==> src/rtl/direction_queue_ctrl.sv <==
// Snake direction controller: decodes button pulses into a small turn FIFO drained by game_tick.
// Optional pause state is built in when DIR_PAUSE_EN is defined.
module direction_queue_ctrl #(
    parameter int         QUEUE_DEPTH = 2,
    parameter logic [1:0] INIT_DIR    = 2'b01
) (
    input  logic       clock_25,
    input  logic       reset,
    input  logic       btn_up,
    input  logic       btn_right,
    input  logic       btn_down,
    input  logic       btn_left,
    input  logic       game_tick,
    input  logic       clear,
`ifdef DIR_PAUSE_EN
    input  logic       btn_pause,
`endif
    output logic [1:0] direction,
    output logic       dir_changed,
    output logic [2:0] pending,
    output logic       running
);

    localparam logic [1:0] S_WAIT_START = 2'd0;
    localparam logic [1:0] S_RUN        = 2'd1;
`ifdef DIR_PAUSE_EN
    localparam logic [1:0] S_PAUSE      = 2'd2;
`endif
    localparam logic [1:0] LAST_IDX = 2'(QUEUE_DEPTH - 1);
    localparam logic [2:0] FULL_CNT = 3'(QUEUE_DEPTH);

    logic [1:0] r_state;
    logic [1:0] r_fifo [0:3];
    logic [1:0] r_rd_ptr;
    logic [1:0] r_wr_ptr;
    logic [1:0] r_direction;
    logic [2:0] r_pending;
    logic       r_dir_changed;
    logic       r_running;

    logic       w_valid;
    logic [1:0] w_press_dir;
    logic [1:0] w_tail_idx;
    logic [1:0] w_ref_dir;
    logic       w_accept;
    logic       w_pause;
    logic       w_in_run;
    logic       w_start;
    logic       w_pop;
    logic       w_push;
    logic [1:0] w_state_nxt;

    function automatic logic [1:0] f_inc(input logic [1:0] p);
        return (p == LAST_IDX) ? 2'd0 : p + 2'd1;
    endfunction

    always_comb begin
        w_valid     = 1'b1;
        w_press_dir = 2'b00;
        case ({btn_up, btn_right, btn_down, btn_left})
            4'b1000: w_press_dir = 2'b00;
            4'b0100: w_press_dir = 2'b01;
            4'b0010: w_press_dir = 2'b10;
            4'b0001: w_press_dir = 2'b11;
            default: w_valid     = 1'b0;
        endcase
    end

`ifdef DIR_PAUSE_EN
    assign w_pause = btn_pause;
`else
    assign w_pause = 1'b0;
`endif

    // New presses are validated against the last queued turn, not the committed direction
    assign w_tail_idx = (r_wr_ptr == 2'd0) ? LAST_IDX : r_wr_ptr - 2'd1;
    assign w_ref_dir  = (r_pending != 3'd0) ? r_fifo[w_tail_idx] : r_direction;
    assign w_accept   = w_valid && (w_press_dir != w_ref_dir)
                        && (w_press_dir != (w_ref_dir ^ 2'b10));

    // A pause toggle owns its cycle: ticks and presses alongside it are ignored
    assign w_in_run = (r_state == S_RUN) && !w_pause;
    assign w_start  = (r_state == S_WAIT_START) && w_valid
                      && (w_press_dir != (INIT_DIR ^ 2'b10));
    assign w_pop    = w_in_run && game_tick && (r_pending != 3'd0);
    assign w_push   = w_in_run && w_accept && ((r_pending != FULL_CNT) || game_tick);

    always_comb begin
        w_state_nxt = r_state;
        case (r_state)
            S_WAIT_START: if (w_start) w_state_nxt = S_RUN;
`ifdef DIR_PAUSE_EN
            S_RUN:        if (w_pause) w_state_nxt = S_PAUSE;
            S_PAUSE:      if (w_pause) w_state_nxt = S_RUN;
`else
            S_RUN:        w_state_nxt = S_RUN;
`endif
            default:      w_state_nxt = S_WAIT_START;
        endcase
        if (clear) w_state_nxt = S_WAIT_START;
    end

    always_ff @(posedge clock_25 or posedge reset) begin
        if (reset) begin
            r_state       <= S_WAIT_START;
            r_direction   <= INIT_DIR;
            r_pending     <= 3'd0;
            r_dir_changed <= 1'b0;
            r_running     <= 1'b0;
            r_rd_ptr      <= 2'd0;
            r_wr_ptr      <= 2'd0;
            for (int i = 0; i < 4; i++) r_fifo[i] <= INIT_DIR;
        end else begin
            r_state       <= w_state_nxt;
            r_running     <= (w_state_nxt == S_RUN);
            r_dir_changed <= 1'b0;
            if (clear) begin
                r_direction <= INIT_DIR;
                r_pending   <= 3'd0;
                r_rd_ptr    <= 2'd0;
                r_wr_ptr    <= 2'd0;
            end else begin
                if (w_start) begin
                    r_direction   <= w_press_dir;
                    r_dir_changed <= (w_press_dir != r_direction);
                end
                if (w_pop) begin
                    r_direction   <= r_fifo[r_rd_ptr];
                    r_dir_changed <= (r_fifo[r_rd_ptr] != r_direction);
                    r_rd_ptr      <= f_inc(r_rd_ptr);
                end
                if (w_push) begin
                    r_fifo[r_wr_ptr] <= w_press_dir;
                    r_wr_ptr         <= f_inc(r_wr_ptr);
                end
                r_pending <= r_pending + {2'b00, w_push} - {2'b00, w_pop};
            end
        end
    end

    assign direction   = r_direction;
    assign dir_changed = r_dir_changed;
    assign pending     = r_pending;
    assign running     = r_running;

endmodule
==> config.mk <==
export PLATFORM = asap7
export DESIGN_NAME = direction_queue_ctrl
export DESIGN_NICKNAME = d
export VERILOG_FILES = /design/src/rtl/direction_queue_ctrl.sv
export SDC_FILE = /design/constraint.sdc
export NUM_CORES = 1
export LEC_CHECK = 0
export BUFFER_PORTS_ARGS = -buffer_cell BUFx2_ASAP7_75t_R
export CAP_MARGIN = 20
export CORE_UTILIZATION = 50
export CORNER = TC
export CTS_BUF_LIST = BUFx4_ASAP7_75t_R BUFx8_ASAP7_75t_R
export CTS_CLUSTER_SIZE = 25
export DETAILED_ROUTE_END_ITERATION = 12
export PLACE_DENSITY = 0.71
export SLEW_MARGIN = 5
export SYNTH_ARGS = -nofsm -noshare
export SYNTH_HDL_FRONTEND = slang
export SYNTH_SLANG_ARGS = --single-unit
==> constraint.sdc <==
# times in ps, capacitances in fF
create_clock -name clock_25 -period 410 [get_ports clock_25]
set_input_delay 20.5 -clock clock_25 [delete_from_list [all_inputs] [get_ports clock_25]]
set_output_delay 20.5 -clock clock_25 [all_outputs]
set_load 0.5 [all_outputs]
* Word-level counts from Yosys, hierarchy flattened
Cells that the tools add are included.
Cells by class: muxes and demuxes 29, eq/ne operators 14, bitwise gates (word level) 5, magnitude comparators 4, add/sub/neg operators 5, reduce and logical (&&, ||, !) cells 18
Operators with widths (count):
- 2-to-1 mux 2 bit | 18
- greater-or-equal comparator 3 bit, second input constant | 3
- logical AND 1 bit | 9
- inverter 2 -> 3 bit | 3
- binary-select mux 2 bit (select 2 bit) | 2
- bitwise mux 8 bit | 1
- == test 2 x 1 -> 1 bit, second input constant | 4
- != test 2 bit | 4
- one-hot mux 2 bit (3 select lines) | 1
- nonzero test 3 bit | 2
- adder 2 x 1 -> 2 bit, second input constant | 2
- demux 2 bit (select 2 bit) | 1
- == test 4 x 1 -> 1 bit, second input constant | 1
- == test 4 x 2 -> 1 bit, second input constant | 1
- == test 4 x 3 -> 1 bit, second input constant | 1
- == test 4 bit, second input constant | 1
- zero test 2 bit | 2
- 2-to-1 mux 1 bit | 4
- one-hot mux 2 bit (2 select lines) | 1
- nonzero test 2 bit | 2
- OR reduction 4 bit | 1
- adder 3 x 1 -> 3 bit | 1
- < comparator 3 x 1 -> 1 bit, second input constant | 1
- 2-to-1 mux 3 bit | 1
- other kinds (7) | 8
Word-level totals: bits in registers 21, word-level logic and storage cells 86, output and inout bits 7, input port bits 8

* Logic depth before layout (Yosys ltp)
Gate-level depths: netlist of run 1.
word-level depth 15, gate-level depth with buffers 13, depth with buffers taken out 10

* Worst setup path before layout of run 1
OpenSTA, ideal clock, no wires.
path type register -> register, from reg r_pending[1], in the netlist pending[1], to reg r_pending[2], in the netlist pending[2], setup slack 26.5 ps, buffers on the path 1, stages on the path, launching flop included 12, arrival time 364.7 ps, library setup time 18.8 ps, path through DFFASRHQNx1 -> AND3x1 -> AOI21x1 -> AO221x1 -> AND4x1 -> OR2x2 -> BUFx2 -> AOI21x1 -> FAx1 -> XNOR2x2 -> XNOR2x2 -> AND2x2
Between the ends: longest elaborated chain between the ends 10
RTL lines:
- start, declared | RTL line 37 | logic [2:0] r_pending;
- start signal, assigned | RTL line 136 | r_pending <= r_pending + {2'b00, w_push} - {2'b00, w_pop};
- nonzero test 3 bit | RTL line 77, 85
- 2-to-1 mux 2 bit | RTL line 77 | assign w_ref_dir = (r_pending != 3'd0) ? r_fifo[w_tail_idx] : r_direction;
- != test 2 bit / inverter 1 bit (equally long branches)
- logical AND 1 bit / != test 2 bit (equally long branches) | RTL line 78, 79
- logical AND 1 bit | RTL line 79 | && (w_press_dir != (w_ref_dir ^ 2'b10));
- logical AND 1 bit (2 in a row) | RTL line 86 | assign w_push = w_in_run && w_accept && ((r_pending != FULL_CNT) || game_tick);
- adder 3 x 1 -> 3 bit | RTL line 136
- subtractor 3 x 1 -> 3 bit (*) | RTL line 136
- 2-to-1 mux 3 bit (*) | RTL line 117 | if (clear) begin
Every way passes the cells marked *; elsewhere a longest branch is shown, timed or not. A chain may end at the register's enable or synchronous reset.

* Worst setup path after layout of run 1
from reg r_wr_ptr[0], to reg r_pending[2], in the netlist pending[2]
Between the ends: longest elaborated chain between the ends 15
RTL lines:
- start, declared | RTL line 35 | logic [1:0] r_wr_ptr;
- start signal, assigned | RTL line 134 | r_wr_ptr <= f_inc(r_wr_ptr);
- subtractor 2 x 1 -> 2 bit / zero test 2 bit (equally long branches) | RTL line 76 | assign w_tail_idx = (r_wr_ptr == 2'd0) ? LAST_IDX : r_wr_ptr - 2'd1;
- 2-to-1 mux 2 bit (*) | RTL line 76
- inverter 2 -> 3 bit (implied by the code) (*) | RTL line 77
- binary-select mux 2 bit (select 2 bit) (*) | RTL line 77
- 2-to-1 mux 2 bit (implied by the code) (*) (2 in a row) | RTL line 77
- 2-to-1 mux 2 bit (*) | RTL line 77
- != test 2 bit / inverter 1 bit (equally long branches)
- logical AND 1 bit / != test 2 bit (equally long branches) | RTL line 78, 79
- logical AND 1 bit (*) | RTL line 79
- logical AND 1 bit (*) (2 in a row) | RTL line 86
- adder 3 x 1 -> 3 bit (*) | RTL line 136
- subtractor 3 x 1 -> 3 bit (*) | RTL line 136
- 2-to-1 mux 3 bit (*) | RTL line 117
Every way passes the cells marked *; elsewhere a longest branch is shown, timed or not. The select of a mux whose other input is x is not followed.

==> results of run 1 <==
sequential cells by signal, summed over array words and instances (netlist names):
signal,flops
pending,3
r_rd_ptr,2
r_state,1
r_wr_ptr,2
direction,2
dir_changed,1
r_fifo,8
stage by stage:
step                total power [mW]  cells  hold slack [ps]  util (%)  cell area, sq um
finish                         0.124    225             5.76      59.0              22.9
CTS                            0.124    225             5.01      59.0              22.9
global route                   0.128    225             6.53      59.0              22.9
detailed placement            0.0930    220             47.9      57.9              22.5
global placement              0.0924    220             47.2      57.9              22.5
floorplan                     0.0872    166             40.1         -              20.7
cells in the final DEF (no fill, tap or decap):
master / Yosys / layout
INVx1: 20 / 20
DFFASRHQNx1: 19 / 19
TIEHIx1: 1 / 19
BUFx2: 5 / 15
AND3x1: 9 / 9
NOR2x1: 9 / 9
XNOR2x2: 9 / 9
AO21x1: 8 / 8
AOI21x1: 7 / 7
OR3x1: 6 / 6
AND2x2: 6 / 6
NAND2x1: 6 / 6
OA211x2: 6 / 6
OA21x2: 5 / 5
BUFx3: 4 / 5
OR4x1: 4 / 4
OAI21x1: 4 / 4
BUFx4: 0 / 3
XNOR2x1: 2 / 2
NOR3x1: 2 / 2
NAND3x1: 2 / 2
XOR2x2: 2 / 2
OR2x2: 2 / 2
OR5x1: 2 / 2
AOI22x1: 1 / 1
AOI211x1: 1 / 1
AO221x1: 1 / 1
AND4x1: 1 / 1
OR2x4: 1 / 1
FAx1: 1 / 1
INVx2: 0 / 1
routing by layer:
layer	up-vias	global-route usage, %
M3	52	13.9
M5	0	1.92
M6	0	0
M7	-	0
M1	526	-
M2	762	13.8
M4	10	1.71
power by group through the flow:
stage	clock network [mW]	logic (mW)	registers [mW]
2_1_floorplan	0	0.0370	0.0502
3_3_place_gp	0	0.0411	0.0512
3_5_place_dp	0	0.0418	0.0512
4_1_cts	0.0323	0.0422	0.0499
5_1_grt	0.0336	0.0441	0.0502
6_report	0.0316	0.0421	0.0499
how the worst min path moves through the flow:
| stage | start | slack [ps] | end |
|---|---|---|---|
| after global routing | clear | 7 | dir_changed |
| after global placement | clear | 47 | dir_changed |
| after detailed placement | clear | 48 | dir_changed |
| after floorplan | reset | 40 | dir_changed |
| after CTS | clear | 5 | dir_changed |
| final | clear | 6 | dir_changed |
cell families after synthesis:
group,count (synthesis),share of synthesized area (%)
fa+ha+maj,1,1.02
compound gates,33,18.4
other cells,1,0.219
flops,19,36.1
xor+xnor,13,10.6
buf+inv,31,9.44
simple gates,50,24.2
what timing repair did:
| item | in CTS | in global routing |
|---|---|---|
| endpoints found under the hold margin | 3 | 0 |
| setup buffers | 0 | 0 |
| hold buffers | 1 | 0 |
cell type report:
type | count | area, sq um | area share, %
clock inverters | 1 | 0.0583 | 0.254
multi-input cells | 97 | 10.8 | 47.1
tie cells | 19 | 0.831 | 3.62
repair buffers | 20 | 1.53 | 6.67
inverters | 20 | 0.875 | 3.81
well taps | 46 | 1.34 | 5.84
clock buffers | 3 | 0.306 | 1.33
flip-flops and latches | 19 | 7.20 | 31.4
critical path: stages (launching register included):
cell,delay (ps)
DFFASRHQNx1,84
NOR2x1,29
AOI21x1,28
AO221x1,30
AND4x1,33
BUFx3,30
NAND2x1,13
AOI21x1,18
FAx1,20
XNOR2x2,30
XNOR2x2,28
AND2x2,19
==> summary.md, run 1 <==
| Metric | Value |
|---|---|
| Outcome | `complete, no violations` |
| Syn Area/Cell | `0.135 sq um` |
| Post-DRT Antenna Nets | `0` |
| Mapped Area | `19.9 sq um` |
| Vias per cell | `6.00` |
| GRT Total Usage | `6.45%` |
| Resized Gates After CTS | `0` |
| Die Wd | `8.31 um` |
| CTS tree | `built` |
| Final HPWL DP | `262 um` |
| NetSw | `0.0429 mW` |
| Crit path from | `r_wr_ptr[0]` |
| WL M4 | `22 um` |
| Final hold vios | `0` |
| Synth Register Bits | `19` |
| Fin. max-slew vios | `0` |
| Starting DRT DRC Count | `37` |
| Ranking of synthesized cells by area | `DFFASRHQNx1 36%, XNOR2x2 7.2%, INVx1 4.4%` |
| Post-synth ARST share | `100%` |
| Worst Path Max Fanout | `10` |
| Startpoint class of the critical path | `register` |
| Final WS setup | `28.0 ps` |
| Worst Reg-to-Reg Cells | `11` |
| Max Clock Freq | `2620 MHz` |
| Clk sinks | `19` |
| Clock power share | `25.5%` |
| Lkg Pwr | `17.5 nW` |
| # port buffers | `14` |
| Placer's final routability congestion estimate | `0.484` |
| Sw Ratio | `34.8%` |
| Vias | `1,350` |
| Critical Path End | `pending[2]` |
| Fin Clk Skew | `3.66 ps` |
| Core region area | `38.9 sq um` |
| Final setup vio count | `0` |
| Worst VDD drop | `1.81 mV` |
| Row Count | `23` |
| Starting Density | `51.2%` |
| R2R Path Start | `r_wr_ptr[0]` |
| M3 wire len | `171 um` |
| Most frequent cell after synthesis | `INVx1` |
| H-tree levels | `1` |
| Per-cell routed wire length | `1.48 um` |
| Die area | `69.1 sq um` |
| Critical Path End Type | `register` |
| Setup_tns | `0 ps` |
| Top cells by count, synth | `20 x INVx1, 19 x DFFASRHQNx1, 9 x AND3x1, 9 x NOR2x1, 9 x XNOR2x2` |
| Internal power | `0.0806 mW` |
| Die height | `8.31 um` |
| P per Cell Area | `5380 nW/um^2` |
| Global route overflow | `0` |
| Pre-CTS setup slack | `33.7 ps` |
| First-pass DRT Iterations | `2` |
| WL M2 | `129 um` |
| Seq/Total Area, Yosys | `36.1%` |
| Total CTS buffers | `3` |
| Final #Nets | `189` |
| Routed WL | `334 um` |
| Ys flop type | `DFFASRHQNx1` |
| R2R Setup Slk | `28 ps` |
| Crit path kind | `reg -> reg` |
| Worst Hold Depth | `3` |
| Min cycle time layout | `382 ps` |
| Yosys warning count | `1` |
| R2r endpoint | `pending[2]` |
| Share of the synthesized area in the top cell type | `36.1%` |
| Largest net degree at the start of global routing | `20` |
| Comb pwr share | `34.0%` |
| Slew HR | `43.6%` |
| Area leader, netlist | `DFFASRHQNx1` |
| Area Growth Syn to Fin | `15.1%` |
| Share of layout cells above drive strength 1 | `30.7%` |
| Synthesized instance count | `148` |
| Distinct cells, synth | `30` |
| CP required | `445 ps` |
| Top Layer Used | `M5` |
| Fillcell total | `220` |
| First-pass GRT wire length | `564 um` |
| Clock transition at path regs | `24 ps` |
| I/O pin total | `15` |
| Ant diodes | `0` |
| CTS root buf | `BUFx4` |
| Worst min-delay path category | `in -> reg` |
| Sequential Power Share | `40.4%` |
| Critical path arrival | `417 ps` |
| Worst-Skew Late Latency | `52 ps` |
| Final cycle utilization of the critical path | `93.2%` |
| Worst slew pin tran | `181 ps` |
| Residual DRC | `0` |
| Unrepaired setup endpoints after global routing | `no` |
| Number of max-cap violations | `0` |
| Clock Path Buffers | `2` |
| Vias in the first global route | `1,350` |
Power figures use the tool's default switching activity.
==> inputs of run 2 (changes only) <==
- ABC_AREA: default -> 1
==> run 2 against run 1 <==
Compared with the run above:
- wire length rose by 16%
- core utilization rose by 1.2 points
- sequential power rose by 14%
- worst hold slack improved by 2.4 ps
- register-to-register slack improved by 6 ps
- setup slack improved by 5.9 ps
- global-route usage rose by 0.35 points
- synthesized area rose by 11%
- first-iteration DRC count fell by 86%
- critical endpoint unchanged
- largest cell class unchanged
- highest routed layer unchanged
==> summary.md, run 2 <==
| Metric | Value |
|---|---|
| Biggest register | `r_fifo (unchanged)` |
| Vias per cell | `6.04 (was 6.00)` |
| Placer's final routability congestion estimate | `0.498 (was 0.484)` |
| Clock transition at path regs | `24 ps (about the same)` |
| Total chip power | `0.149 mW (was 0.124 mW)` |
| Fin Clk Skew | `3.17 ps (was 3.66 ps)` |
| Seq/Total Area, Yosys | `32.6% (was 36.1%)` |
| Crit path top cell by count | `OAI21x1` |
| Synthesized instance count | `169 (was 148)` |
| Yosys warning count | `1 (unchanged)` |
| Total CTS buffers | `3 (unchanged)` |
| Slew HR | `41.6% (was 43.6%)` |
| Die Wd | `8.65 um (was 8.31 um)` |
| Final HPWL DP | `314 um (was 262 um)` |
| First-pass DRT Iterations | `2 (unchanged)` |
| Clock Path Buffers | `2 (unchanged)` |
| Slowest cell on the critical path | `DFFASRHQNx1 (unchanged)` |
| Starting DRT DRC Count | `5 (was 37)` |
| Area Growth Syn to Fin | `16.2% (was 15.1%)` |
| Die height | `8.65 um (was 8.31 um)` |
| Most frequent cell after synthesis | `INVx1 (unchanged)` |
| WL M2 | `154 um (was 129 um)` |
| Share of layout cells above drive strength 1 | `26.8% (was 30.7%)` |
| Post-DRT Antenna Nets | `0 (unchanged)` |
| Delay of the slowest cell on the worst path | `95 ps (was 84 ps)` |
| Die area | `74.8 sq um (was 69.1 sq um)` |
| M3 wire len | `200 um (was 171 um)` |
| H-tree levels | `1 (unchanged)` |
| Ranking of synthesized cells by area | `DFFASRHQNx1 33%, OAI21x1 11%, AOI21x1 6.9% (was DFFASRHQNx1 36%, XNOR2x2 7.2%, INVx1 4.4%)` |
| R2R Path Start | `r_wr_ptr[0] (unchanged)` |
| Synth Register Bits | `19 (unchanged)` |
| Resized Gates After CTS | `0 (unchanged)` |
| Placed cells | `248 (was 220)` |
| Unrepaired setup endpoints after global routing | `no (unchanged)` |
| Top Layer Used | `M5 (unchanged)` |
| Finished Layout Cells | `253 (was 225)` |
| WL M4 | `21 um (was 22 um)` |
| Starting Density | `51.8% (was 51.2%)` |
| Routed WL | `388 um (was 334 um)` |
| Worst min-delay path category | `in -> async (was in -> reg)` |
| Number of max-cap violations | `0 (unchanged)` |
| Ys flop type | `DFFASRHQNx1 (unchanged)` |
| Worst slew pin tran | `187 ps (was 181 ps)` |
| Crit path kind | `reg -> reg (unchanged)` |
| Syn Area/Cell | `0.131 sq um (was 0.135 sq um)` |
| Top cells by count, synth | `26 x INVx1, 20 x OAI21x1, 19 x DFFASRHQNx1 (was 20 x INVx1, 19 x DFFASRHQNx1, 9 x AND3x1, 9 x NOR2x1, 9 x XNOR2x2)` |
| Final cycle utilization of the critical path | `91.7% (was 93.2%)` |
| Setup_tns | `0 ps (unchanged)` |
| Critical path arrival | `413 ps (was 417 ps)` |
| Vias in the first global route | `1,407 (was 1,350)` |
| GRT Total Usage | `6.80% (was 6.45%)` |
| R2R Setup Slk | `34 ps (was 28 ps)` |
| Core region area | `42.7 sq um (was 38.9 sq um)` |
| # port buffers | `14 (unchanged)` |
| Vias | `1,527 (was 1,350)` |
| Ant diodes | `0 (unchanged)` |
| Row Count | `24 (was 23)` |
| Share of the synthesized area in the top cell type | `32.6% (was 36.1%)` |
| I/O pin total | `15 (unchanged)` |
| Outcome | `complete, no violations (unchanged)` |
| Startpoint class of the critical path | `register (unchanged)` |
| Final hold vios | `0 (unchanged)` |
| Global route overflow | `0 (unchanged)` |
| Crit path cell chain | `INVx3, NAND2x1, OAI21x1, OAI21x1, OAI21x1, NOR3x1, OA21x2, FAx1, XOR2x2, AOI21x1, OA21x2 (was NOR2x1, AOI21x1, AO221x1, AND4x1, BUFx3, NAND2x1, AOI21x1, FAx1, XNOR2x2, XNOR2x2, AND2x2)` |
| Mapped Area | `22.1 sq um (was 19.9 sq um)` |
| Worst Path Max Fanout | `7 (was 10)` |
| Most common cell after layout, fill and taps aside | `INVx1 (unchanged)` |
| Final #Nets | `215 (was 189)` |
| Per-cell routed wire length | `1.53 um (was 1.48 um)` |
| Min cycle time layout | `376 ps (was 382 ps)` |
| Post-synth ARST share | `100% (unchanged)` |
| Lkg Pwr | `18.5 nW (was 17.5 nW)` |
| CTS root buf | `BUFx4 (unchanged)` |
| CP required | `447 ps (was 445 ps)` |
| Max reg flops | `8 (unchanged)` |
| Hold WS | `8.13 ps (was 5.76 ps)` |
| P per Cell Area | `5780 nW/um^2 (was 5380 nW/um^2)` |
| Worst-Skew Late Latency | `53 ps (was 52 ps)` |
| Fin. max-slew vios | `0 (unchanged)` |
| Distinct cells, synth | `26 (was 30)` |
| Worst Reg-to-Reg Cells | `11 (unchanged)` |
| Worst VDD drop | `1.60 mV (was 1.81 mV)` |
| R2r endpoint | `pending[2] (unchanged)` |
| CTS tree | `built (unchanged)` |
| Residual DRC | `0 (unchanged)` |
| Area leader, netlist | `DFFASRHQNx1 (unchanged)` |
| Critical Path End Type | `register (unchanged)` |
| Clk sinks | `19 (unchanged)` |
| Max Clock Freq | `2660 MHz (was 2620 MHz)` |
| Largest net degree at the start of global routing | `20 (unchanged)` |
| First-pass GRT wire length | `646 um (was 564 um)` |
| Final setup vio count | `0 (unchanged)` |
| Most frequent cells in the layout | `26 x INVx1, 20 x OAI21x1, 19 x DFFASRHQNx1, 19 x TIEHIx1, 15 x BUFx2 (was 20 x INVx1, 19 x DFFASRHQNx1, 19 x TIEHIx1, 15 x BUFx2)` |
run 2: cell count changes in the layout (fill, tap and decap cells not counted), moves of 6 or more:
cell | before | now
NOR2x2 | 0 | 7
AOI21x1 | 7 | 13
OAI21x1 | 4 | 20
INVx1 | 20 | 26
XNOR2x2 | 9 | 2
run 2: final cells by class:
class	instances	area (sq um)
Clock buffer	3	0.306
Clock inverter	1	0.0583
Fill cell	241	17.0
Inverter	30	1.41
Multi-Input combinational cell	116	13.2
Sequential cell	19	7.20
Tap cell	48	1.40
Tie cell	19	0.831
Timing Repair Buffer	17	1.27
run 2: critical path: cells and delay by family (launching register included):
family | cells | cell delay [ps]
AO/OA/AOI/OAI | 6 | 135
XOR/XNOR | 1 | 34
adder cells (fa/ha/maj) | 1 | 23
buffers and inverters | 1 | 24
flip-flops | 1 | 95
AND/OR/NAND/NOR | 2 | 48
run 2: worst max-delay path by stage:
stage / start / end / slack [ps] / cells after the start
after floorplan: pending[1] / pending[2] / 47 / 11
after global placement: pending[0] / pending[2] / 39 / 11
after detailed placement: r_wr_ptr[0] / pending[2] / 37 / 11
after CTS: r_wr_ptr[0] / pending[2] / 33 / 11
after global routing: r_wr_ptr[0] / pending[2] / 20 / 11
final: r_wr_ptr[0] / pending[2] / 34 / 11
run 2: stage by stage:
step                util, %  cell area (sq um)  setup WS (ps)
floorplan                 -               22.9           46.6
global placement       59.2               25.3           39.3
detailed placement     59.2               25.3           37.3
CTS                    60.2               25.7           33.0
global route           60.2               25.7           19.9
finish                 60.2               25.7           34.0
run 2: kinds of logic (layout without fill, tap and decap cells):
group	count (synthesis)	in the layout	share of synthesized area (%)
compound gates	54	54	26.5
simple gates	53	53	26.5
buf+inv	33	51	7.45
flops	19	19	32.6
xor+xnor	8	8	5.80
fa+ha+maj	1	1	0.923
other cells	1	19	0.198
run 2: metal layers:
layer,GRT usage (%),vias to the layer above
M5,2.22,0
M2,15.2,861
M3,14.2,61
M7,0,-
M6,0,0
M4,1.25,12
M1,-,593
run 2: what timing repair did:
action                                 CTS  global route
hold buffers                             1             0
setup buffers                            0             0
setup endpoints to repair                0             0
endpoints found under the hold margin    1             0
run 2: power breakdown:
part	internal (mW)	switching, mW	total, mW
clock network	0.0139	0.0187	0.0326
logic	0.0260	0.0332	0.0593
registers	0.0469	0.00976	0.0567
total	0.0869	0.0617	0.149
